==> src/rtl/event_enc_pkg.sv <==
// Shared types and helpers for the event encoder.
// Used by prio_enc and event_encoder.
package event_enc_pkg;

    localparam int N_DEF = 4;
    localparam int MAX_W = 256;

    typedef enum logic {
        IDLE = 1'b0,
        HOLD = 1'b1
    } state_t;

    function automatic logic [MAX_W-1:0] idx_to_onehot(
        input logic [7:0] idx
    );
        logic [MAX_W-1:0] oh;
        oh      = '0;
        oh[idx] = 1'b1;
        return oh;
    endfunction

endpackage

==> src/rtl/event_encoder_prio_enc.sv <==
// Combinational priority encoder with a rotating search base.
// The lowest offset from base wins; base=0 gives plain lowest-index priority.
module prio_enc
    import event_enc_pkg::*;
#(
    parameter  int N = N_DEF,
    localparam int W = 2**N
) (
    input  logic [W-1:0] req,
    input  logic [N-1:0] base,
    output logic [N-1:0] idx,
    output logic         found
);

    logic [N-1:0] w_pos;

    // Scan from the far end so the smallest offset is the last to win.
    always_comb begin
        idx   = '0;
        found = 1'b0;
        w_pos = '0;
        for (int k = W - 1; k >= 0; k--) begin
            w_pos = base + N'(k);
            if (req[w_pos]) begin
                idx   = w_pos;
                found = 1'b1;
            end
        end
    end

endmodule

==> src/rtl/event_encoder.sv <==
// Sticky event collector that presents pending events as binary codes.
// Define EVENT_ENCODER_ROUND_ROBIN_EN for rotating selection priority.
module event_encoder
    import event_enc_pkg::*;
#(
    parameter  int N = N_DEF,
    localparam int W = 2**N
) (
    input  logic         clk,
    input  logic         rst_n,
    input  logic [W-1:0] ev_lines,
    output logic [N-1:0] code_out,
    output logic         code_valid,
    input  logic         code_ready,
    output logic [W-1:0] pend_out,
    output logic         overflow,
    input  logic         clr_ovf
);

    state_t       r_state;
    state_t       w_state_n;
    logic [W-1:0] r_pend;
    logic [N-1:0] r_code;
    logic         r_valid;
    logic         r_ovf;

    logic         w_hs;
    logic [W-1:0] w_clr_mask;
    logic [W-1:0] w_next;
    logic         w_ovf_set;
    logic [N-1:0] w_base;
    logic [N-1:0] w_idx;
    logic         w_found;
    logic [N-1:0] w_code_n;
    logic         w_valid_n;

    assign w_hs       = r_valid & code_ready;
    assign w_clr_mask = w_hs ? W'(idx_to_onehot(8'(r_code))) : '0;
    assign w_next     = r_pend & ~w_clr_mask;
    assign w_ovf_set  = |(ev_lines & w_next);

`ifdef EVENT_ENCODER_ROUND_ROBIN_EN
    logic [N-1:0] r_ptr;

    // On acceptance the search already starts past the accepted index.
    assign w_base = w_hs ? (r_code + N'(1)) : r_ptr;

    always_ff @(posedge clk or negedge rst_n) begin
        if (!rst_n) begin
            r_ptr <= '0;
        end else if (w_hs) begin
            r_ptr <= r_code + N'(1);
        end
    end
`else
    assign w_base = '0;
`endif

    prio_enc #(
        .N(N)
    ) u_prio (
        .req  (w_next),
        .base (w_base),
        .idx  (w_idx),
        .found(w_found)
    );

    always_comb begin
        w_state_n = r_state;
        w_code_n  = r_code;
        w_valid_n = r_valid;
        unique case (r_state)
            IDLE: begin
                if (w_found) begin
                    w_code_n  = w_idx;
                    w_valid_n = 1'b1;
                    w_state_n = HOLD;
                end else begin
                    w_valid_n = 1'b0;
                end
            end
            HOLD: begin
                if (w_hs) begin
                    if (w_found) begin
                        w_code_n = w_idx;
                    end else begin
                        w_valid_n = 1'b0;
                        w_state_n = IDLE;
                    end
                end
            end
            default: begin
                w_valid_n = 1'b0;
                w_state_n = IDLE;
            end
        endcase
    end

    always_ff @(posedge clk or negedge rst_n) begin
        if (!rst_n) begin
            r_state <= IDLE;
            r_pend  <= '0;
            r_code  <= '0;
            r_valid <= 1'b0;
            r_ovf   <= 1'b0;
        end else begin
            r_state <= w_state_n;
            r_pend  <= w_next | ev_lines;
            r_code  <= w_code_n;
            r_valid <= w_valid_n;
            r_ovf   <= w_ovf_set | (r_ovf & ~clr_ovf);
        end
    end

    assign code_out   = r_code;
    assign code_valid = r_valid;
    assign pend_out   = r_pend;
    assign overflow   = r_ovf;

endmodule
==> config.mk <==
export PLATFORM = ihp-sg13g2
export DESIGN_NAME = event_encoder
export DESIGN_NICKNAME = d
export VERILOG_FILES = /design/src/rtl/event_enc_pkg.sv /design/src/rtl/event_encoder_prio_enc.sv /design/src/rtl/event_encoder.sv
export SDC_FILE = /design/constraint.sdc
export NUM_CORES = 1
export LEC_CHECK = 0
export BUFFER_PORTS_ARGS = -buffer_cell sg13g2_buf_2
export CAP_MARGIN = 20
export CORE_MARGIN = 20
export CORE_UTILIZATION = 45
export CTS_CLUSTER_SIZE = 5
export DETAILED_ROUTE_END_ITERATION = 10
export GPL_TIMING_DRIVEN = 0
export SYNTH_ARGS = -nofsm -noshare
export SYNTH_HDL_FRONTEND = slang
export SYNTH_HIERARCHICAL = 1
export SYNTH_SLANG_ARGS = --single-unit
==> constraint.sdc <==
create_clock -name clk -period 4.78 [get_ports clk]
set_clock_uncertainty 0.05 [all_clocks]
set_input_delay 0.956 -clock clk [delete_from_list [all_inputs] [get_ports clk]]
set_output_delay 0.956 -clock clk [all_outputs]
set_load 0.1 [all_outputs]
==> out/qor.yml, run 1 <==
hold_violations: 0
synth_cell_types: 37
post-route-period-util: 0.670
dr.pass1.iters: 4
cts_resized: 0
r2r_slack_ps: 2120
instances_no_fill: 506
crit_path_start_kind: "primary input"
reg2reg_depth: 13
die_y_um: 160
insertion_delay_ps: 190
drc: 0
vias: 3460
grt_pass1_wl_um: 23400
mostFrequentLayoutCell: "buf_2"
critPathKind: "in2reg"
power_density_nw_per_um2: 109
synth-xor-area-share: 0.0270
layout_min_cycle_time_ps: 3200
ys_ff_latch: 23
crit_path_start: "code_ready"
core_um2: 13600
setup_tns_ps: 0
cts_setup_buffers: 0
p_leak_nw: 447
path_cells: "buf_2 -> nand3b_1 -> buf_4 -> or3_1 -> nand2_1 -> inv_1 -> mux4_1 -> mux4_1 -> or2_2 -> nand2b_1 -> nor4_1 -> nand3_1 -> and2_1 -> buf_1 -> mux2_2"
nFillCells: 809
synth_area_leader_cell: "mux4_1"
path_common_cell: "mux4_1"
crit_slowest_cell: "mux4_1"
reg2reg_from: "code_out[2]"
route.metal4.wl_um: 788
drive_gt1_frac: 0.152
multi_input_area_um2: 4600
maxCapViolations: 0
dp_hpwl_um: 12200
hold_path_class: "reg2reg"
maxSlewViolCount: 0
synth-simple-area-share: 0.260
crit_required_ps: 4800
place_inst: 500
drt_iter0_drc: 196
rsz0062_at_grt: "false"
port_buffers: 41
synthesis.area_um2: 6450
synth_comb_area_leader: "multiplexers"
worst_pin_slew_ps: 318
cts_tree: "built"
dieWidth_um: 160
grt_max_degree: 11
diodes: 0
clock-sinks: 23
clk_pin_slew_ps: 50
final_cell_mix: "buf_2, nand2_1, o21ai_1"
start_util: 0.476
wirelength_metal2_um: 7560
min_path_cells: 2
finalWeightedCongestion: 0.533
die_area_um2: 25500
end_kind: "flop"
syn_area_per_cell_um2: 14.5
htreeDepth: 2
antenna_found_initial: 0
cp.arrival_ps: 3220
outcome: "finished, final reports clean"
rows: 30
drv_fanout: 0
cts_buffers: 5
final_antenna_net_count: 0
yosysWarnings: 4
fin_nets: 527
syn_to_final_growth_pct: 8.44
synth_top_area_frac: 0.189
cp_max_fo: 8
hold_buffers: 0
grt-ovfl-total: 0
wl_metal3_um: 6430
highest_layer: "Metal4"
cts-root-buf: "buf_4"
finalSetupViolCount: 0
grt_usage: 0.0768
nWellTaps: 0
wl_um: 14800
synth_compound_area_frac: 0.140
regArea_um2: 1130
cts_buffer_depth: 2
crit_path_max_incr_delay_ps: 320
routedWlPerCell_um: 29.2
ir_drop_mv: 3.02
reg2reg_to: "code_out[3]"
vias_per_cell: 6.84
endpoint: "code_out[3]"
synth_area_leaders: "mux4_1, dfrbpq_1, mux2_1"
relSlewSlack: 0.873
ios: 42
synth_cells: 446
fmaxAchievable_mhz: 312
synth_mux_area_frac: 0.285
synth_seq_area_share: 0.175
grt_pass1_vias: 3609
[synthesized netlist by cell type (all sizes together)]
library cell / number
dfrbpq: 23
nand3: 13
nand2: 43
nor3: 8
nand3b: 3
a221oi: 8
nor2b: 8
inv: 32
tielo: 1
o21ai: 36
nor2: 27
a21oi: 21
nand2b: 28
and4: 4
nand4: 7
mux2: 34
buf: 36
and3: 3
a22oi: 14
nor4: 7
mux4: 32
and2: 18
xnor2: 11
or3: 8
xor2: 1
a21o: 9
or2: 11
[cells by family (layout without fill, tap and decap cells)]
family / after synthesis / in the layout
simple gates: 188 / 188
flops: 23 / 23
compound gates: 88 / 88
buf+inv: 68 / 124
other cells: 1 / 5
mux: 66 / 66
xor+xnor: 12 / 12
[how the worst min path moves through the flow]
| stage | start | end | slack (ps) |
|---|---|---|---|
| after CTS | pend_out[9] | pend_out[9] | 280 |
| after detailed placement | pend_out[9] | pend_out[9] | 270 |
| after floorplan | r_state | r_state | 250 |
| after global routing | pend_out[9] | pend_out[9] | 300 |
| final | pend_out[9] | pend_out[9] | 280 |
| after global placement | pend_out[8] | pend_out[8] | 260 |
[cell type report]
class,instances,share of cell area
Multi-Input combinational cell,354,0.657
Timing Repair Buffer,50,0.0625
Inverter,32,0.0252
Clock buffer,5,0.0104
Clock inverter,1,0.000778
Tie cell,5,0.00519
Sequential cell,23,0.161
Buffer,36,0.0776
[through the flow]
step	utilization	power (W)	cell area [µm²]	hold WS [ps]	worst slack (ps)
after floorplan	-	0.000589	6480	247	1910
after global placement	0.505	0.000655	6850	258	1440
after detailed placement	0.510	0.000664	6920	270	1410
after CTS	0.516	0.000746	6990	283	1600
after global routing	0.516	0.000799	6990	299	1450
final	0.516	0.000760	6990	280	1580
[registers in the layout (all words and copies together), names as in the netlist]
name        flops
code_out        4
code_valid      1
overflow        1
pend_out       16
r_state         1
[power breakdown]
part	total [W]	internal [W]	switching, W
clock network	0.0000828	0.0000393	0.0000432
logic	0.000397	0.000162	0.000235
registers	0.000280	0.000266	0.0000147
[worst max-delay path: cells and delay by family]
kind,cells,cell delay [ps]
and+or+nand+nor,8,1090
muxes,3,750
buffers and inverters,4,440
[metal layers]
layer	vias to the layer above	global-route usage
Metal1	1766	-
Metal2	1568	0.194
Metal3	126	0.120
Metal4	0	0.00194
Metal5	-	0
Note: power is estimated with default switching activity, not from simulation.
==> inputs of run 2 (changes only) <==
ABC_AREA = 1   (was unset)
clock period = 3.1 ns   (was 4.78 ns; I/O delays follow)
==> run 2 against run 1 <==
  * Synthesized cell count increased by 13%
  * Core utilization grew 0.81 points
  * Design area fell by 18%
  * Count of clock-buffer cells in the layout did not move
  * Hold slack worse by 40 ps
  * Critical path type unchanged
  * Register-to-register slack worse by 1600 ps
  * Critical path depth increased by 13
  * Clock power rose by 55%
  * Non-clock buffer count fell by 27
  * Final cell count grew 11%
  * Routed wire length down 18%
  * Die area down 15%
==> out/qor.yml, run 2 <==
outcome: "finished, final reports clean"
synth_area_leader_cell: "dfrbpq_1"
reg2reg_from: "code_out[0]"
drive_gt1_frac: 0.154  # +0.00208
cts_buffers: 5  # unchanged
grt_max_degree: 11  # unchanged
drv_fanout: 0  # unchanged
end_kind: "flop"
grt_usage: 0.0768  # about the same
setup_tns_ps: 0  # unchanged
post-route-period-util: 0.890
instances_no_fill: 564  # +11%
final_cell_mix: "nand2_1, nand3_1, inv_1"
crit_path_max_incr_delay_ps: 270  # -50 ps
hold_violations: 0  # unchanged
syn_to_final_growth_pct: 10.9
finalSetupViolCount: 0  # unchanged
nFillCells: 713  # -12%
rsz0062_at_grt: "false"
wl_um: 12100  # -18%
cp_max_fo: 6  # -2
vias: 3295  # -4.8%
worst_pin_slew_ps: 311  # -7.60 ps
maxSlewViolCount: 0  # unchanged
synthesis.area_um2: 5140  # -20%
endpoint: "code_out[2]"
hold_buffers: 0  # unchanged
yosysMostFrequentCell: "nand2_1"
port_buffers: 41  # unchanged
place_inst: 558  # +12%
clk_pin_slew_ps: 50  # about the same
crit_path_start: "code_ready"
path_common_cell: "nand2_1"
yosys-top-cells-count: "nand2_1, nand3_1, inv_1, nor2_1, a21oi_1"
layout_min_cycle_time_ps: 2760
nWellTaps: 0  # unchanged
reg2reg_to: "code_out[2]"
power_density_nw_per_um2: 179  # +65%
grt_pass1_wl_um: 19100  # -18%
synth_area_leaders: "dfrbpq_1, nand2_1, nand3_1"
synth_cells: 506  # +13%
r2r_slack_ps: 550  # -1570 ps
ios: 42  # unchanged
drc: 0  # unchanged
grt_pass1_vias: 3169  # -12%
core_um2: 10900  # -20%
drt_iter0_drc: 153  # -22%
total_power_w: 0.00102  # +34%
ys_ff_latch: 23  # unchanged
p_leak_nw: 339  # -24%
die_y_um: 147  # -8.0%
largest_reg_flops: 16  # unchanged
grt-ovfl-total: 0  # unchanged
start_util: 0.473  # -0.00310
die_area_um2: 21600  # -15%
vias_per_cell: 5.84  # -15%
dp_hpwl_um: 10200  # -16%
maxCapViolations: 0  # unchanged
synth_cell_types: 28  # -24%
synth-main-ff-cell: "dfrbpq_1"
clock-sinks: 23  # unchanged
diodes: 0  # unchanged
cp.arrival_ps: 2770  # -450 ps
crit_required_ps: 3110  # -1690 ps
hold_path_class: "reg2reg"
dr.pass1.iters: 4  # unchanged
antenna_found_initial: 0  # unchanged
reg2reg_depth: 32  # +19
synth_seq_area_share: 0.219  # +0.0444
fin_nets: 585  # +11%
yosysWarnings: 4  # unchanged
final_antenna_net_count: 0  # unchanged
syn_area_per_cell_um2: 10.2  # -30%
cts_buffer_depth: 2  # unchanged
relSlewSlack: 0.876  # +0.00303
crit_slowest_cell: "nand3_1"
cts_tree: "built"
rows: 27  # -10%
dieWidth_um: 147  # -8.0%
crit_path_start_kind: "primary input"
fmaxAchievable_mhz: 362
insertion_delay_ps: 190  # about the same
critPathKind: "in2reg"
min_from: "r_state"
htreeDepth: 2  # unchanged
mostFrequentLayoutCell: "nand2_1"
ir_drop_mv: 2.76  # -8.4%
cts-root-buf: "buf_4"
fin_hold_ws_ps: 240  # -39.6 ps
synth_top_area_frac: 0.219  # +0.0301
routedWlPerCell_um: 21.5  # -26%
finalWeightedCongestion: 0.492  # -7.7%
[run 2: layout make-up]
class,count,area (µm²),share of cell area
multi-input combinational,403,3450,0.606
sequential,23,1130,0.198
inverter,66,374,0.0656
timing repair buffer,46,408,0.0716
clock buffer,5,72.6,0.0127
clock inverter,1,5.44,0.000955
buffer,13,209,0.0366
tie,7,50.8,0.00891
[run 2: worst min-delay path by stage]
stage / end / slack, ps / depth (start not counted)
6_report: code_valid / 240 / 1
5_1_grt: code_valid / 260 / 1
4_1_cts: code_valid / 240 / 1
3_5_place_dp: code_valid / 230 / 1
3_3_place_gp: code_valid / 220 / 1
2_1_floorplan: code_valid / 210 / 1
[run 2: per-stage QoR]
stage | setup WS, ps | utilization | area, µm²
6_report | 341 | 0.524 | 5700
5_1_grt | 22.8 | 0.524 | 5700
4_1_cts | 299 | 0.522 | 5670
3_5_place_dp | 108 | 0.514 | 5590
3_3_place_gp | 144 | 0.511 | 5560
2_1_floorplan | 642 | - | 5190
[run 2: kinds of logic (layout without fill, tap and decap cells)]
logic type | after synthesis | after routing | synth area share
AND/OR/NAND/NOR | 320 | 320 | 0.505
multiplexers | 1 | 1 | 0.00353
buffers and inverters | 79 | 131 | 0.113
XOR/XNOR | 11 | 11 | 0.0311
other | 1 | 7 | 0.00141
AO/OA/AOI/OAI | 71 | 71 | 0.126
flip-flops | 23 | 23 | 0.219
[run 2: power breakdown]
group	switching, W	internal, W	total, W
sequential	0.0000107	0.000393	0.000404
clock	0.0000676	0.0000605	0.000128
combinational	0.000340	0.000148	0.000487
[run 2: layer usage]
| metal | global-route usage | wire length, µm | share of wire |
|---|---|---|---|
| Metal2 | 0.182 | 6060 | 0.50 |
| Metal3 | 0.131 | 5640 | 0.47 |
| Metal4 | 0 | 433 | 0.036 |
| Metal5 | 0 | 0 | 0 |
[run 2: what timing repair did]
| action | 4_1_cts | 5_1_grt |
|---|---|---|
| setup endpoints to repair | 0 | 1 |
| resized for setup | 0 | 4 |
| setup buffers | 0 | 0 |
[run 2: critical path: cells and delay by family]
kind / cells / cell delay [ps]
compound gates: 2 / 150
simple gates: 23 / 1710
mux: 1 / 120
buf+inv: 2 / 180
==> inputs of run 3 (changes only) <==
CORE_MARGIN = 24   (was 20)
HOLD_SLACK_MARGIN = 0.06   (was unset)
REMOVE_ABC_BUFFERS = 1   (was unset)
==> run 3 against run 2 <==
  * Sequential share of layout area rose by 0.83 points
  * Die area is 11% higher
  * Via count decreased by 3.2%
  * Hold slack got worse by 6.2 ps
  * Critical path depth fell by 10
  * Routed wire length is 0.52% lower
  * Flip-flop and latch count stayed put
  * Critical endpoint unchanged
  * Largest power group unchanged
  * Highest routed layer unchanged
==> out/qor.yml, run 3 (same netlist as run 2, synthesis figures left out) <==
outcome: "finished, final reports clean"
mostFrequentLayoutCell: "nand2_1"
clk_pin_slew_ps: 40  # about the same
setup_tns_ps: 0  # unchanged
crit_required_ps: 3110  # about the same
critPathKind: "in2reg"
rows: 27  # unchanged
antenna_found_initial: 0  # unchanged
p_leak_nw: 350  # +3.4%
diodes: 0  # unchanged
cts_setup_buffers: 0  # unchanged
start_util: 0.473  # unchanged
grt_pass1_vias: 3159  # -0.32%
drive_gt1_frac: 0.132  # -0.0218
post-route-period-util: 0.903  # +0.0130
power_density_nw_per_um2: 184  # +2.6%
fin_hold_ws_ps: 234  # -6.21 ps
reg2reg_from: "code_out[1]"
finalWeightedCongestion: 0.511  # +3.9%
reg2reg_to: "code_out[2]"
grt_pass1_wl_um: 19400  # +2.1%
drv_fanout: 0  # unchanged
dr.pass1.iters: 4  # unchanged
path_cells: "buf_2 -> nand3_1 -> nor3_1 -> nor2_1 -> nand2_1 -> nand3_1 -> nand2_1 -> nand2_1 -> nand3_1 -> nor2b_1 -> inv_1 -> nor3_1 -> nand3_1 -> nor4_1 -> nand3_1 -> nand2_1 -> nor2_1 -> a21oi_1"
nWellTaps: 0  # unchanged
wl_um: 12100  # -0.52%
layout_min_cycle_time_ps: 2800  # +40.3 ps
hold_violations: 0  # unchanged
fin_nets: 572  # -2.2%
crit_path_max_incr_delay_ps: 220  # -50 ps
worst_pin_slew_ps: 394  # +83.3 ps
vias_per_cell: 5.79  # -0.87%
syn_to_final_growth_pct: 6.39
crit_path_start: "code_ready"
nFillCells: 712  # -0.14%
route.metal4.wl_um: 372  # -14%
final_cell_mix: "nand2_1, nand3_1, inv_1"
crit_slowest_cell: "nor3_1"
fmaxAchievable_mhz: 357  # -1.4%
drc: 0  # unchanged
largest_reg_flops: 16  # unchanged
maxCapViolations: 0  # unchanged
wirelength_metal2_um: 6090  # +0.53%
routedWlPerCell_um: 21.9  # +1.8%
cts_buffers: 5  # unchanged
rsz0062_at_grt: "false"
core_um2: 10900  # unchanged
reg2reg_depth: 17  # -47%
insertion_delay_ps: 190  # about the same
htreeDepth: 2  # unchanged
die_y_um: 155  # +5.4%
crit_path_start_kind: "primary input"
ir_drop_mv: 4.42  # +60%
port_buffers: 41  # unchanged
maxSlewViolCount: 0  # unchanged
cts_buffer_depth: 2  # unchanged
dp_hpwl_um: 10100  # -0.71%
cp_max_fo: 8  # +2
grt_max_degree: 26  # +15
finalSetupViolCount: 0  # unchanged
end_kind: "flop"
cts-root-buf: "buf_4"
path_common_cell: "nand3_1"
cp.arrival_ps: 2810  # +40 ps
relSlewSlack: 0.843  # -0.0332
vias: 3191  # -3.2%
cts_tree: "built"
dieWidth_um: 155  # +5.4%
grt_usage: 0.0700  # -0.00673
hold_buffers: 0  # unchanged
drt_iter0_drc: 137  # -10%
final_antenna_net_count: 0  # unchanged
clock-sinks: 23  # unchanged
r2r_slack_ps: 520  # -30 ps
endpoint: "code_out[2]"
utilization: 0.503  # -0.0212
ios: 42  # unchanged
grt-ovfl-total: 0  # unchanged
wl_metal3_um: 5610  # -0.60%
die_area_um2: 24000  # +11%
hold_path_class: "reg2reg"
## run 3: cell types whose count changed in the layout (fill, tap and decap cells not counted)
cell,before,now
buf_2,43,41
buf_4,9,5
buf_8,5,0
nor3_2,4,1
nor3_1,8,11
buf_1,7,5
## run 3: worst max-delay path, delay by kind of cell
kind	cells	cell delay, ps
AO/OA/AOI/OAI	1	70
buffers and inverters	2	180
AND/OR/NAND/NOR	15	1940
## run 3: layer usage
layer   up-vias  part of all wire  GRT usage
Metal1     1707                 -          -
Metal2     1425              0.50      0.168
Metal3       59              0.46      0.118
Metal4        0             0.031          0
Metal5        -                 0          0
## run 3: stage by stage
step,instances,instance area [µm²],setup WS (ps),power [W]
finish,551,5470,300,0.00100
detailed placement,545,5390,107,0.000855
global placement,540,5350,130,0.000847
global route,551,5470,16.0,0.00108
CTS,551,5460,312,0.000983
floorplan,499,4980,639,0.000762
## run 3: worst min path at each step
stage | startpoint | endpoint | slack, ps | depth (start not counted)
CTS | r_state | code_valid | 240 | 1
global placement | r_state | code_valid | 220 | 1
finish | r_state | code_valid | 230 | 1
floorplan | r_state | code_valid | 210 | 1
global route | r_state | code_valid | 270 | 1
detailed placement | r_state | code_valid | 230 | 1
## run 3: final cells by class
cell class	count	area, µm²	share of cell area
clock buffer	5	72.6	0.0133
clock inverter	1	5.44	0.000995
inverter	66	374	0.0683
multi-input combinational	403	3430	0.628
sequential	23	1130	0.206
tie	7	50.8	0.00929
timing repair buffer	46	408	0.0746
## run 3: timing repair
action / CTS / global route
setup endpoints to repair: 0 / 2
resized for setup: 0 / 1
endpoints found under the hold margin: 0 / 0
## run 3: where the power goes
part / internal [W] / switching, W
clock: 0.0000605 / 0.0000654
combinational: 0.000136 / 0.000338
sequential: 0.000393 / 0.0000111
